## config.mk

```make
export PLATFORM = asap7
export DESIGN_NAME = mips_bus_arbiter
export DESIGN_NICKNAME = d
export VERILOG_FILES = /design/src/rtl/mips_bus_arbiter.sv
export SDC_FILE = /design/constraint.sdc
export NUM_CORES = 1
export LEC_CHECK = 0
export CORE_UTILIZATION = 25
export CORNER = BC
export CTS_BUF_LIST = BUFx8_ASAP7_75t_R BUFx16f_ASAP7_75t_R
export CTS_CLUSTER_DIAMETER = 50
export DETAILED_ROUTE_END_ITERATION = 10
export DONT_BUFFER_PORTS = 1
export PLACE_DENSITY = 0.5
export REMOVE_ABC_BUFFERS = 1
export SYNTH_ARGS = -nofsm -noshare
export SYNTH_HDL_FRONTEND = slang
export SYNTH_SLANG_ARGS = --single-unit
export TNS_END_PERCENT = 1
```

## constraint.sdc

```tcl
# times in ps, capacitances in fF
create_clock -name clk -period 305 [get_ports clk]
set_clock_uncertainty 15 [all_clocks]
set_input_delay 15.25 -clock clk [delete_from_list [all_inputs] [get_ports clk]]
set_output_delay 15.25 -clock clk [all_outputs]
set_load 1 [all_outputs]
```

## src/rtl/mips_bus_arbiter.sv

```systemverilog
// Two-master / one-slave wait-request bus arbiter with stall timeout abort.
// Define ARB_ROUND_ROBIN_EN for round-robin tie-break (default: master 0 wins).
module mips_bus_arbiter #(
    parameter int MAX_WAIT = 64
) (
    input  logic        clk,
    input  logic        reset,
    input  logic [31:0] m0_address,
    input  logic        m0_read,
    input  logic        m0_write,
    input  logic [31:0] m0_writedata,
    input  logic [3:0]  m0_byteenable,
    output logic        m0_waitrequest,
    output logic [31:0] m0_readdata,
    input  logic [31:0] m1_address,
    input  logic        m1_read,
    input  logic        m1_write,
    input  logic [31:0] m1_writedata,
    input  logic [3:0]  m1_byteenable,
    output logic        m1_waitrequest,
    output logic [31:0] m1_readdata,
    output logic [31:0] s_address,
    output logic [31:0] s_writedata,
    output logic [3:0]  s_byteenable,
    output logic        s_read,
    output logic        s_write,
    input  logic        s_waitrequest,
    input  logic [31:0] s_readdata,
    output logic [1:0]  grant,
    output logic        bus_error
);

    localparam int CW = $clog2(MAX_WAIT + 1);
    localparam logic [CW-1:0] CNT_MAX = CW'(MAX_WAIT);

    typedef enum logic [1:0] {
        IDLE,
        GRANT0,
        GRANT1
    } state_t;

    state_t        state, state_nx;
    logic [CW-1:0] cnt, cnt_nx;
    logic          last_grant, last_nx;
    logic          err_nx;
    logic          req0, req1;
    logic          sel, req_sel;
    logic          abort;
    logic          pick1;

    assign req0    = m0_read | m0_write;
    assign req1    = m1_read | m1_write;
    assign sel     = (state == GRANT1);
    assign req_sel = sel ? req1 : req0;
    assign abort   = (state != IDLE) && (cnt == CNT_MAX);

    always_ff @(posedge clk or negedge reset) begin
        if (!reset) begin
            state      <= IDLE;
            cnt        <= '0;
            last_grant <= 1'b1;
            bus_error  <= 1'b0;
        end else begin
            state      <= state_nx;
            cnt        <= cnt_nx;
            last_grant <= last_nx;
            bus_error  <= err_nx;
        end
    end

    always_comb begin
        state_nx       = state;
        cnt_nx         = cnt;
        last_nx        = last_grant;
        err_nx         = bus_error;
        pick1          = 1'b0;
        s_address      = '0;
        s_writedata    = '0;
        s_byteenable   = '0;
        s_read         = 1'b0;
        s_write        = 1'b0;
        m0_waitrequest = 1'b1;
        m1_waitrequest = 1'b1;
        m0_readdata    = '0;
        m1_readdata    = '0;
        grant          = 2'b00;
        unique case (state)
            IDLE: begin
                if (req0 || req1) begin
`ifdef ARB_ROUND_ROBIN_EN
                    pick1 = req1 && (!req0 || !last_grant);
`else
                    pick1 = !req0;
`endif
                    state_nx = pick1 ? GRANT1 : GRANT0;
                    last_nx  = pick1;
                    cnt_nx   = '0;
                end
            end
            GRANT0, GRANT1: begin
                grant        = sel ? 2'b10 : 2'b01;
                s_address    = sel ? m1_address : m0_address;
                s_writedata  = sel ? m1_writedata : m0_writedata;
                s_byteenable = sel ? m1_byteenable : m0_byteenable;
                s_read       = !abort && (sel ? m1_read : m0_read);
                s_write      = !abort && (sel ? m1_write : m0_write);
                // Abort releases the master with zero data.
                if (sel) begin
                    m1_waitrequest = s_waitrequest && !abort;
                    m1_readdata    = abort ? '0 : s_readdata;
                end else begin
                    m0_waitrequest = s_waitrequest && !abort;
                    m0_readdata    = abort ? '0 : s_readdata;
                end
                if (abort) begin
                    err_nx   = 1'b1;
                    state_nx = IDLE;
                end else if (!req_sel || !s_waitrequest) begin
                    state_nx = IDLE;
                end else if (cnt != CNT_MAX) begin
                    cnt_nx = cnt + CW'(1);
                end
            end
            default: state_nx = IDLE;
        endcase
    end

endmodule

```

## asap7_excerpts/config.mk

```make
# Some lines of asap7/config.mk
# A value set with ?= is a default, which the design's own settings replace.
export DONT_USE_CELLS          = *x1p*_ASAP7* *xp*_ASAP7*
export DONT_USE_CELLS          += SDF* ICG*
export IO_PLACER_H             ?= M4
export IO_PLACER_V             ?= M5
export PLACE_DENSITY ?= 0.60
export MIN_ROUTING_LAYER       ?= M2
export MIN_CLK_ROUTING_LAYER   ?= M4
export MAX_ROUTING_LAYER       ?= M7
```

## asap7_excerpts/tech.lef

```lef
# Some lines of asap7/lef/asap7_tech_1x_201209.lef
LAYER M2
  TYPE ROUTING ;
  DIRECTION HORIZONTAL ;
  WIDTH 0.018 ;
  PITCH 0.045 0.036 ;
END M2
LAYER M3
  TYPE ROUTING ;
  DIRECTION VERTICAL ;
  PITCH 0.036 ;
  WIDTH 0.018 ;
END M3
LAYER M4
  TYPE ROUTING ;
  DIRECTION HORIZONTAL ;
  PITCH 0.048 ;
  WIDTH 0.024 ;
END M4
LAYER M5
  TYPE ROUTING ;
  DIRECTION VERTICAL ;
  PITCH 0.048 ;
  WIDTH 0.024 ;
END M5
LAYER M6
  TYPE ROUTING ;
  DIRECTION HORIZONTAL ;
  PITCH 0.064 ;
  WIDTH 0.032 ;
END M6
LAYER M7
  TYPE ROUTING ;
  DIRECTION VERTICAL ;
  PITCH 0.064 ;
  WIDTH 0.032 ;
  TYPE ROUTING ;
  DIRECTION VERTICAL ;
END M7
# Some lines of asap7/lef/asap7sc7p5t_28_R_1x_220121a.lef
SITE asap7sc7p5t
  CLASS CORE ;
  SIZE 0.054 BY 0.270 ;
END asap7sc7p5t
```

## asap7_excerpts/setRC.tcl

```tcl
# Some lines of asap7/setRC.tcl
# kohm/um and fF/um, for estimates until the routed wires are extracted.
set_layer_rc -layer M2 -resistance 4.62311E-02 -capacitance 1.84542E-01
set_layer_rc -layer M3 -resistance 3.63251E-02 -capacitance 1.53955E-01
set_layer_rc -layer M4 -resistance 2.03083E-02 -capacitance 1.89434E-01
set_layer_rc -layer M5 -resistance 1.93005E-02 -capacitance 1.71593E-01
set_layer_rc -layer M6 -resistance 1.18619E-02 -capacitance 1.76146E-01
set_layer_rc -layer M7 -resistance 1.25311E-02 -capacitance 1.47030E-01
set_wire_rc -signal -resistance 3.23151E-02 -capacitance 1.73323E-01
set_wire_rc -clock -resistance 5.13971E-02 -capacitance 1.44549E-01
```

## asap7_excerpts/cells.lib

```liberty
/* Excerpt of the cell library that the flow read, with its values unchanged. Cells: for some kinds
   of gate, the type with the most instances after synthesis (run 1). Some cells of the worst setup
   path after layout (run 1) are included. Some of that path's arcs have their delay table, in full.
   Where several tables fit an arc's edges, the slowest sets its delay; tables that set no delay on
   this path are left out. The other tables are samples, cut to their first index points. All files
   have the units and conditions of the first. Everything else is left out. */
/* asap7/lib/NLDM/asap7sc7p5t_AO_RVT_FF_nldm_211120.lib.gz */
library (asap7sc7p5t_AO_RVT_FF_nldm_211120) {
  delay_model : table_lookup;
  capacitive_load_unit (1,ff);
  leakage_power_unit : "1pW";
  time_unit : "1ps";
  voltage_unit : "1V";
  nom_temperature : 0;
  nom_voltage : 0.77;
  operating_conditions (PVT_0P77V_0C) {
    process : 1;
    temperature : 0;
    voltage : 0.77;
  }
  lu_table_template (delay_template_7x7_x1) {
    variable_1 : input_net_transition;
    variable_2 : total_output_net_capacitance;
  }
  power_lut_template (power_template_7x7_x1) {
    variable_1 : input_transition_time;
    variable_2 : total_output_net_capacitance;
  }
  cell (AO22x1_ASAP7_75t_R) {
    area : 0.13122;
    leakage_power () {
      value : 71.8776;
    }
    pin (Y) {
      direction : output;
      function : "(A1 * A2) + (B1 * B2)";
      timing () {
        related_pin : "A2";
        timing_sense : positive_unate;
        timing_type : combinational;
        when : "(A1 * !B1 * B2)";
        cell_rise (delay_template_7x7_x1) {
          index_1 ("5, 10, 20, 40, 80, 160, 320");
          index_2 ("0.72, 1.44, 2.88, 5.76, 11.52, 23.04, 46.08");
          values ( \
            "15.9945, 18.5203, 22.8805, 30.7936, 46.0445, 76.2767, 136.627", \
            "17.4153, 19.9347, 24.2837, 32.2121, 47.4652, 77.7014, 138.053", \
            "20.2488, 22.7643, 27.1161, 35.0427, 50.3062, 80.55, 140.906", \
            "24.3735, 26.9455, 31.3726, 39.378, 54.6743, 84.9205, 145.281", \
            "29.8458, 32.4776, 36.9312, 44.9757, 60.3464, 90.6576, 151.028", \
            "36.8369, 39.7006, 44.314, 52.3935, 67.7178, 98.0739, 158.618", \
            "45.7239, 48.9843, 53.947, 62.2484, 77.5828, 107.945, 168.497" \
          );
        }
      }
      internal_power () {
        related_pin : "B2";
        when : "(!A1 * !A2 * B1)";
        rise_power (power_template_7x7_x1) {
          index_1 ("5, 10");
          index_2 ("0.72, 1.44, 2.88");
          values ( \
            "0.130916, 0.136269, 0.142077", \
            "0.126474, 0.131515, 0.137393" \
          );
        }
      }
    }
    pin (A1) {
      direction : input;
      capacitance : 0.415121;
    }
    pin (A2) {
      direction : input;
      capacitance : 0.451093;
    }
    pin (B1) {
      direction : input;
      capacitance : 0.439486;
    }
    pin (B2) {
      direction : input;
      capacitance : 0.466129;
    }
  }
}
/* asap7/lib/NLDM/asap7sc7p5t_INVBUF_RVT_FF_nldm_220122.lib.gz */
library (asap7sc7p5t_INVBUF_RVT_FF_nldm_211120) {
  lu_table_template (delay_template_7x7_x1) {
    variable_1 : input_net_transition;
    variable_2 : total_output_net_capacitance;
  }
  cell (BUFx2_ASAP7_75t_R) {
    area : 0.0729;
    leakage_power () {
      value : 86.9786;
    }
    pin (Y) {
      direction : output;
      function : "A";
    }
    pin (A) {
      direction : input;
      capacitance : 0.577042;
    }
  }
  cell (INVx1_ASAP7_75t_R) {
    area : 0.04374;
    leakage_power () {
      value : 32.6162;
    }
    pin (Y) {
      direction : output;
      function : "!A";
      timing () {
        related_pin : "A";
        timing_sense : negative_unate;
        timing_type : combinational;
        cell_rise (delay_template_7x7_x1) {
          index_1 ("5, 10, 20, 40, 80, 160, 320");
          index_2 ("0.72, 1.44, 2.88, 5.76, 11.52, 23.04, 46.08");
          values ( \
            "5.14806, 7.10554, 10.9386, 18.4988, 33.611, 63.8098, 124.057", \
            "6.61307, 8.77241, 12.5882, 20.1878, 35.2695, 65.3812, 125.717", \
            "8.68634, 11.5546, 16.0743, 23.6779, 38.7117, 68.7532, 129.057", \
            "11.5826, 15.3862, 21.4407, 30.6086, 45.8807, 76.0423, 136.01", \
            "15.5679, 20.7902, 28.861, 41.2033, 59.6935, 89.9615, 149.886", \
            "21.3729, 28.3053, 39.0587, 55.8996, 80.5968, 117.616, 178.899", \
            "30.1036, 39.2435, 53.6985, 75.924, 109.691, 159.007, 233.942" \
          );
        }
      }
    }
    pin (A) {
      direction : input;
      capacitance : 0.683716;
    }
  }
}
/* asap7/lib/NLDM/asap7sc7p5t_SIMPLE_RVT_FF_nldm_211120.lib.gz */
library (asap7sc7p5t_SIMPLE_RVT_FF_nldm_250407) {
  lu_table_template (delay_template_7x7) {
    variable_1 : input_net_transition;
    variable_2 : total_output_net_capacitance;
  }
  cell (AND2x2_ASAP7_75t_R) {
    area : 0.08748;
    pin (Y) {
      direction : output;
      function : "(A * B)";
      timing () {
        related_pin : "B";
        timing_sense : positive_unate;
        timing_type : combinational;
        cell_rise (delay_template_7x7) {
          index_1 ("5, 10, 20, 40, 80, 160, 320");
          index_2 ("1.44, 2.88, 5.76, 11.52, 23.04, 46.08, 92.16");
          values ( \
            "14.5526, 17.064, 21.3821, 29.3052, 44.6323, 75.0805, 135.871", \
            "16.0074, 18.5079, 22.8394, 30.7643, 46.0984, 76.553, 137.348", \
            "18.674, 21.1732, 25.5252, 33.439, 48.7714, 79.2408, 140.036", \
            "22.2, 24.7497, 29.1523, 37.1895, 52.5519, 83.0027, 143.811", \
            "26.787, 29.3834, 33.8191, 41.8233, 57.2419, 87.7866, 148.593", \
            "32.2677, 35.0826, 39.6322, 47.6557, 62.9111, 93.4601, 154.605", \
            "38.3376, 41.5458, 46.4652, 54.6509, 69.957, 100.328, 161.188" \
          );
        }
      }
    }
    pin (A) {
      direction : input;
      capacitance : 0.565527;
    }
    pin (B) {
      direction : input;
      capacitance : 0.577011;
    }
  }
  cell (AND3x1_ASAP7_75t_R) {
    area : 0.08748;
    cell_leakage_power : 64.4823;
    leakage_power () {
      value : 64.4823;
    }
    pin (Y) {
      direction : output;
      function : "(A * B * C)";
    }
    pin (A) {
      direction : input;
      capacitance : 0.653322;
    }
    pin (B) {
      direction : input;
      capacitance : 0.612447;
    }
    pin (C) {
      direction : input;
      capacitance : 0.645417;
    }
  }
}
/* asap7/lib/NLDM/asap7sc7p5t_SEQ_RVT_FF_nldm_220123.lib */
library (asap7sc7p5t_SEQ_RVT_FF_nldm_220123) {
  cell (DFFASRHQNx1_ASAP7_75t_R) {
    area : 0.37908;
    leakage_power () {
      value : 190.671;
    }
    pin (QN) {
      direction : output;
      function : "IQN";
    }
    pin (CLK) {
      direction : input;
      capacitance : 0.503152;
    }
    pin (D) {
      direction : input;
      capacitance : 0.623429;
    }
    pin (RESETN) {
      direction : input;
      capacitance : 0.802909;
    }
    pin (SETN) {
      direction : input;
      capacitance : 1.16446;
    }
    ff (IQN,IQNN) {
      clear : "!SETN";
      clocked_on : "CLK";
      next_state : "!D";
      preset : "!RESETN";
    }
  }
}
```

# The excerpt's cells in the synthesized netlist (run 1)
[synth_cell_usage]
columns = ["lib_cell", "n", "total_area_um2"]
rows = [
  ["AO22x1", 70, 9.185],
  ["AND3x1", 69, 6.036],
  ["BUFx2", 21, 1.531],
  ["INVx1", 11, 0.481],
  ["DFFASRHQNx1", 10, 3.791],
  ["AND2x2", 10, 0.875],
  ["types not in the excerpt (24)", 57, 6.357],
  ["all cells", 248, 28.256],
]

# Worst setup path after layout (run 1), arc by arc
# Loads are pin plus wire capacitance. Wire resistance can move a delay away from a plain table lookup.
[layout_launch]
kind = "register -> output"
launch_clk_at_ps = 31.5
[layout_path_arcs]
columns = ["lib_cell", "arc", "edge_in_out", "input_wire_delay_ps", "input_transition_ps", "load_cap_fF", "cell_delay_ps", "out_arrival_ps"]
rows = [
  ["DFFASRHQNx1", "CLK->QN", "rise->fall", 0.0, 7.9, 8.10, 63.3, 94.8],
  ["INVx1", "A->Y", "fall->rise", 0.7, 53.9, 3.25, 25.2, 120.7],
  ["AND2x2", "B->Y", "rise->rise", 0.2, 32.2, 1.45, 20.8, 141.7],
  ["BUFx3", "A->Y", "rise->rise", 0.0, 9.3, 40.75, 35.4, 177.1],
  ["AO22x1", "A2->Y", "rise->rise", 24.5, 118.1, 2.84, 40.0, 241.6],
]
[layout_path_end]
arrival_ps = 242.5
t_required_ps = 274.8
setup_slack_ps = 32.3

==> impl_metrics.sql, run 1 <==
INSERT INTO impl_metrics (metric_group, metric, value, unit) VALUES
('run_status', 'status', 'complete, no violations', ''),
('detailed_routing', 'drt-initial-drc-count', '60', ''),
('finish', 'ratio_of_cells_with_drive_above_1_in_the_final_layout', '18.9', '%'),
('die', 'die_width', '12.6', 'um'),
('critical_path', 'criticalPathCategory', 'reg -> out', ''),
('detailed_routing', 'detail_route.drc_violations', '0', ''),
('clock_tree', 'cts_setup_buffers', '0', ''),
('critical_path', 'max_stage_delay', '63', 'ps'),
('yosys', 'postSynthRegisterBits', '10', ''),
('sta', 'rsz0062_at_grt', 'no', ''),
('yosys', 'avg_inst_size_synth', '0.114', 'um2'),
('detailed_routing', 'vias_per_cell', '9.21', ''),
('yosys', 'synth_ff_type', 'DFFASRHQNx1_ASAP7_75t_R', ''),
('detailed_routing', 'wl', '1380', 'um'),
('yosys', 'netlist_area', '28.3', 'um2'),
('worst_hold_path', 'hold_class', 'in -> async', ''),
('detailed_routing', 'm4RoutedLength', '455', 'um'),
('global_routing', 'wire_length_of_the_first_global_routing_pass', '1850', 'um'),
('die', 'core-area', '111', 'um2'),
('die', 'initial_utilization', '25.4', '%'),
('sta', 'min_period', '273', 'ps'),
('critical_path', 'rr_startpoint', 'state[0]', ''),
('yosys', 'ys_async_sr_fraction', '100', '%'),
('clock_tree', 'numClockSinks', '10', ''),
('die', 'dieArea', '160', 'um2'),
('placement', 'placement.io_buffers', '0', ''),
('critical_path', 'critical-path-slowest-cell', 'DFFASRHQNx1_ASAP7_75t_R', ''),
('sta', 'fmax', '3.67', 'GHz'),
('finish', 'num_antenna_cells', '0', ''),
('sta', 'slew_headroom', '62.7', '%'),
('critical_path', 'reg2reg_slack', '90', 'ps'),
('placement', 'detailedPlacementHpwl', '1190', 'um'),
('finish', 'area.growth.synth_to_final', '6.91', '%'),
('clock_tree', 'h_tree_level_count', '1', ''),
('sta', 'slew_violations', '0', ''),
('global_routing', 'grt_start_max_net_pins', '66', ''),
('finish', 'finalNonFillerCells', '322', ''),
('global_routing', 'grt-ovfl-total', '0', ''),
('critical_path', 'critPathLaunchType', 'flop', ''),
('clock_tree', 'clock_latency', '32', 'ps'),
('yosys', 'ys.warnings.count', '1', ''),
('die', 'die-height', '12.6', 'um'),
('pwr', 'cellPowerDensity', '18000', 'nW/um2'),
('die', 'fp-row-count', '39', ''),
('detailed_routing', 'wl_m3', '448', 'um'),
('detailed_routing', 'routedWlPerCell', '4.30', 'um'),
('yosys', 'yosys.cell_types.count', '30', ''),
('clock_tree', 'cts_root_cell', 'BUFx8_ASAP7_75t_R', ''),
('pwr', 'static-leakage-power', '15.3', 'nW'),
('finish', 'finish.utilization', '27.1', '%'),
('clock_tree', 'cts_inserted_buffers', '3', ''),
('finish', 'final_common_cell', 'AO22x1_ASAP7_75t_R', ''),
('sta', 'timing_hold_violations_final', '0', ''),
('detailed_routing', 'drt_first_pass_iters', '4', ''),
('global_routing', 'via_count_of_the_first_global_routing_pass', '2711', ''),
('yosys', 'syn_inst', '248', ''),
('clock_tree', 'clock_tree.buffer_depth', '2', ''),
('critical_path', 'reg2regPathDepth', '5', ''),
('sta', 'timing.final.setup_violations', '0', ''),
('critical_path', 'regToRegEndpoint', 'cnt[1]', ''),
('pwr', 'ir_drop', '0.00420', 'V'),
('placement', 'post-place-cells', '309', ''),
('job', 'max-cap-violations', '0', ''),
('clock_tree', 'cts.reportedPaths.clkPinSlew', '8', 'ps'),
('sta', 'worst_pin_slew', '119', 'ps'),
('critical_path', 'crit_path_cell_chain', 'INVx1, AND2x2, BUFx3, AO22x1', ''),
('finish', 'nets', '421', ''),
('sta', 'fin_crit_sh', '89.4', '%'),
('placement', 'placer_congestion', '0.628', ''),
('critical_path', 'critical_path.max_fanout', '65', ''),
('global_routing', 'grt.total_usage', '9.58', '%'),
('critical_path', 'timing.critical_path.arrival', '242', 'ps'),
('finish', 'final_cell_mix', 'AO22x1_ASAP7_75t_R, AND3x1_ASAP7_75t_R, INVx1_ASAP7_75t_R', ''),
('detailed_routing', 'number_of_vias_after_detailed_routing', '2967', ''),
('yosys', 'yosysSeqAreaShare', '13.4', '%'),
('clock_tree', 'cts_resized', '0', ''),
('critical_path', 'end_kind', 'output port', ''),
('critical_path', 'cp.required', '275', 'ps'),
('detailed_routing', 'm2_length', '356', 'um'),
('detailed_routing', 'remaining_antenna_violation_count_after_routing', '0', ''),
('die', 'io-pin-count', '314', ''),
('clock_tree', 'tritoncts', 'built', '');
## critical path: cells and delay by family, from the launching register on
kind	cells	cell delay [ps]
flops	1	63
buf+inv	2	61
compound gates	1	40
simple gates	1	21
## stage by stage
step	hold WS (ps)	total power, mW	setup slack (ps)	instance area, um2	setup TNS, ps
after floorplan	-16.7	0.413	-25.2	26.1	-102
after global placement	-16.5	0.479	75.8	29.0	0
after detailed placement	-16.5	0.480	73.4	29.0	0
after CTS	3.68	0.549	38.4	30.2	0
after global routing	4.91	0.573	24.6	30.2	0
final	3.78	0.545	32.3	30.2	0
## Yosys cell counts, drive strengths merged (2+ instances only)
library cell	number	area [um2]
AO22	70	9.19
AND3	69	6.04
BUF	32	2.55
INV	11	0.481
AND2	10	0.875
DFFASRHQN	10	3.79
AO21	7	0.612
OA21	5	0.510
OR3	5	0.467
NOR2	4	0.350
OAI21	4	0.467
OR2	3	0.262
OR4	3	0.306
AND4	2	0.204
## flip-flops by register name, indices dropped and copies added (netlist names)
name and cells:
state 2, bus_error 1, cnt 7
## kinds of logic after synthesis
group / count (synthesis) / share of synthesized area, %
buffers and inverters: 43 / 10.7
AND/OR/NAND/NOR: 99 / 32.1
AO/OA/AOI/OAI: 93 / 42.5
other: 1 / 0.155
XOR/XNOR: 2 / 1.14
flip-flops: 10 / 13.4
## repair_timing
action / CTS / global route
setup endpoints to repair: 0 / 0
endpoints found under the hold margin: 13 / 0
hold buffers: 10 / 0
## layer usage
metal | GRT usage, % | vias up
M7 | 0 | -
M6 | 0 | 0
M5 | 4.18 | 2
M4 | 15.6 | 157
M3 | 13.6 | 441
M2 | 15.5 | 1421
M1 | - | 946
## report_power, final
group / internal [mW] / switching [mW] / leakage [nW]
Combinational: 0.176 / 0.243 / 13.8
Clock: 0.0444 / 0.0171 / 0.457
Sequential: 0.0448 / 0.0186 / 1.03
Total: 0.265 / 0.279 / 15.3
## how the worst max path moves through the flow
stage | from | end | depth (start not counted)
3_3_place_gp | state[1] | s_writedata[11] | 4
3_5_place_dp | state[1] | s_writedata[11] | 4
5_1_grt | state[1] | s_writedata[19] | 4
2_1_floorplan | cnt[4] | cnt[1] | 5
6_report | state[1] | s_writedata[19] | 4
4_1_cts | state[1] | s_writedata[19] | 4
## final cells by class
cell class	count	area (um2)
well taps	78	2.27
repair buffers	16	1.31
tie cells	10	0.437
inverters	11	0.481
flip-flops and latches	10	3.79
clock buffers	3	0.525
multi-input cells	194	21.4
fillers	518	81.2
No activity file was read; power rests on OpenSTA's default activity.
==> run 2, diff against run 1 <==
--- a/config.mk
+++ b/config.mk
@@ -11,7 +11,7 @@
 export CTS_CLUSTER_DIAMETER = 50
 export DETAILED_ROUTE_END_ITERATION = 10
 export DONT_BUFFER_PORTS = 1
-export PLACE_DENSITY = 0.5
+export PLACE_DENSITY = 0.44
 export REMOVE_ABC_BUFFERS = 1
 export SYNTH_ARGS = -nofsm -noshare
 export SYNTH_HDL_FRONTEND = slang
==> run 2 against run 1 <==
Compared with the run above:
- sequential power about the same
- register-to-register slack barely moved
- final cell count fell by 0.31%
- global-route usage up 2.8 points
- die area unchanged
- fmax decreased by 7.8%
- sequential share of layout area about the same
- largest cell class unchanged
- clock-buffer cell count did not move
- non-clock buffer count is 1 lower
- combinational power hardly changed
- setup slack lost 23 ps
- critical path type unchanged
- design area about the same
- largest power group unchanged
==> impl_metrics.sql, run 2 (synthesis gave the netlist of run 1 again) <==
INSERT INTO impl_metrics (metric_group, metric, value, unit) VALUES
('sta', 'slew_headroom', '44.8', '%'),
('sta', 'timing.final.setup_violations', '0', ''),
('pwr', 'power_dissipated_by_switching_net_loads', '280', 'uW'),
('finish', 'final-seq-area', '3.79', 'um2'),
('detailed_routing', 'drt_first_pass_iters', '4', ''),
('sta', 'rsz0062_at_grt', 'no', ''),
('placement', 'placement.io_buffers', '0', ''),
('global_routing', 'wire_length_of_the_first_global_routing_pass', '2240', 'um'),
('finish', 'final_cell_mix', 'AO22x1_ASAP7_75t_R, AND3x1_ASAP7_75t_R, INVx1_ASAP7_75t_R', ''),
('worst_hold_path', 'hold_class', 'in -> async', ''),
('critical_path', 'reg2regPathDepth', '5', ''),
('finish', 'num_antenna_cells', '0', ''),
('pwr', 'seq_power_share', '11.6', '%'),
('clock_tree', 'cts_setup_buffers', '0', ''),
('clock_tree', 'cts.reportedPaths.clkPinSlew', '8', 'ps'),
('finish', 'area.growth.synth_to_final', '6.81', '%'),
('pwr', 'p_sw_share', '51.2', '%'),
('die', 'io-pin-count', '314', ''),
('clock_tree', 'h_tree_level_count', '1', ''),
('clock_tree', 'cts_inserted_buffers', '3', ''),
('clock_tree', 'cts_resized', '0', ''),
('die', 'dieArea', '160', 'um2'),
('pwr', 'ir_drop', '0.00596', 'V'),
('critical_path', 'end_kind', 'output port', ''),
('critical_path', 'critical_path.max_fanout', '66', ''),
('detailed_routing', 'routedWlPerCell', '5.44', 'um'),
('placement', 'post-place-cells', '308', ''),
('global_routing', 'grt-ovfl-total', '0', ''),
('critical_path', 'cp.required', '275', 'ps'),
('detailed_routing', 'number_of_vias_after_detailed_routing', '3076', ''),
('finish', 'ratio_of_cells_with_drive_above_1_in_the_final_layout', '18.5', '%'),
('finish', 'largest_register_ffs', '7', ''),
('finish', 'multi_input_area', '21.4', 'um2'),
('run_status', 'status', 'complete, no violations', ''),
('pwr', 'power.clock.fraction', '11.2', '%'),
('detailed_routing', 'wl', '1750', 'um'),
('critical_path', 'timing.critical_path.arrival', '265', 'ps'),
('clock_tree', 'cts_root_cell', 'BUFx8_ASAP7_75t_R', ''),
('finish', 'finalNonFillerCells', '321', ''),
('sta', 'slew_violations', '0', ''),
('sta', 'min_period', '296', 'ps'),
('detailed_routing', 'detail_route.drc_violations', '0', ''),
('clock_tree', 'numClockSinks', '10', ''),
('clock_tree', 'tritoncts', 'built', ''),
('die', 'core-area', '111', 'um2'),
('pwr', 'static-leakage-power', '15.2', 'nW'),
('sta', 'whs', '3.58', 'ps'),
('global_routing', 'grt.total_usage', '12.3', '%'),
('detailed_routing', 'vias_per_cell', '9.58', ''),
('critical_path', 'critPathLaunchType', 'flop', ''),
('die', 'die_width', '12.6', 'um'),
('global_routing', 'via_count_of_the_first_global_routing_pass', '2707', ''),
('global_routing', 'grt_start_max_net_pins', '67', ''),
('sta', 'timing_hold_violations_final', '0', ''),
('clock_tree', 'clock_tree.buffer_depth', '2', ''),
('die', 'fp-row-count', '39', ''),
('finish', 'final_common_cell', 'AO22x1_ASAP7_75t_R', ''),
('die', 'initial_utilization', '25.4', '%'),
('die', 'die-height', '12.6', 'um'),
('finish', 'largest-register', 'cnt', ''),
('pwr', 'cellPowerDensity', '18100', 'nW/um2'),
('finish', 'regs_by_ff_count', 'cnt (7), state (2), bus_error (1)', ''),
('placement', 'placer_congestion', '0.686', ''),
('sta', 'worst_pin_slew', '176', 'ps'),
('sta', 'fin_crit_sh', '96.9', '%'),
('detailed_routing', 'drt-initial-drc-count', '62', ''),
('pwr', 'internal_power', '267', 'uW'),
('critical_path', 'criticalPathCategory', 'reg -> out', ''),
('critical_path', 'timing.critical_path.from', 'cnt[4]', ''),
('placement', 'detailedPlacementHpwl', '1520', 'um'),
('pwr', 'combPwrFrac', '77.2', '%'),
('detailed_routing', 'remaining_antenna_violation_count_after_routing', '0', ''),
('critical_path', 'rr_startpoint', 'state[0]', ''),
('job', 'max-cap-violations', '0', ''),
('sta', 'fmax', '3.38', 'GHz'),
('finish', 'fillers', '522', ''),
('clock_tree', 'clock_latency', '32', 'ps'),
('finish', 'nets', '420', '');
run 2: changes by cell type in the layout (fill, tap and decap cells not counted), sizes merged:
cell / previous run / this run
BUF: 19 / 18
run 2: metrics by stage:
stage | instance area, um2 | power [mW] | worst slack, ps | utilization (%) | TNS (ps)
after global routing | 30.2 | 0.570 | 14.7 | 27.1 | 0
after global placement | 28.9 | 0.477 | 73.1 | 26.0 | 0
after detailed placement | 28.9 | 0.478 | 68.2 | 26.0 | 0
after floorplan | 26.1 | 0.413 | -25.2 | - | -102
after CTS | 30.2 | 0.548 | 33.6 | 27.1 | 0
final | 30.2 | 0.547 | 9.36 | 27.1 | 0
run 2: repair_timing:
item,in CTS,in global routing
hold buffers,10,0
hold endpoints to repair,13,0
setup endpoints to repair,0,0
run 2: final timing paths:
| check | end | slack (ps) |
|---|---|---|
| worst max-delay path | s_read | 9 |
| worst min-delay path | cnt[2] | 4 |
| worst max register to register | cnt[1] | 90 |
| worst min register to register | bus_error | 34 |
| max in group asynchronous | cnt[5] | 261 |
| min in group clk | state[1] | 5 |
run 2: routing by layer:
layer / routed length [um] / share of wire [%] / global-route usage, %
M7: 0 / 0 / 0
M4: 602 / 34 / 21.8
M3: 548 / 31 / 17.1
M5: 129 / 7.4 / 4.23
M2: 463 / 27 / 20.1
M6: 2 / 0.11 / 0
run 2: final cells by class:
class,count,area share [%]
Multi-Input combinational cell,194,70.9
Sequential cell,10,12.6
Tap cell,78,7.54
Timing Repair Buffer,15,4.25
Clock buffer,3,1.74
Inverter,11,1.59
Tie cell,10,1.45
run 2: critical path: stages, from the launching register on:
cell	delay, ps
DFFASRHQNx1_ASAP7_75t_R	58
NAND3x1_ASAP7_75t_R	10
OR5x1_ASAP7_75t_R	40
BUFx3_ASAP7_75t_R	36
AND2x2_ASAP7_75t_R	43
run 2: power groups by stage:
stage	logic, mW	registers [mW]	clock network (mW)
6_report	0.422	0.0632	0.0614
5_1_grt	0.442	0.0645	0.0641
4_1_cts	0.423	0.0633	0.0622
3_5_place_dp	0.414	0.0639	0
3_3_place_gp	0.414	0.0636	0
2_1_floorplan	0.352	0.0616	0
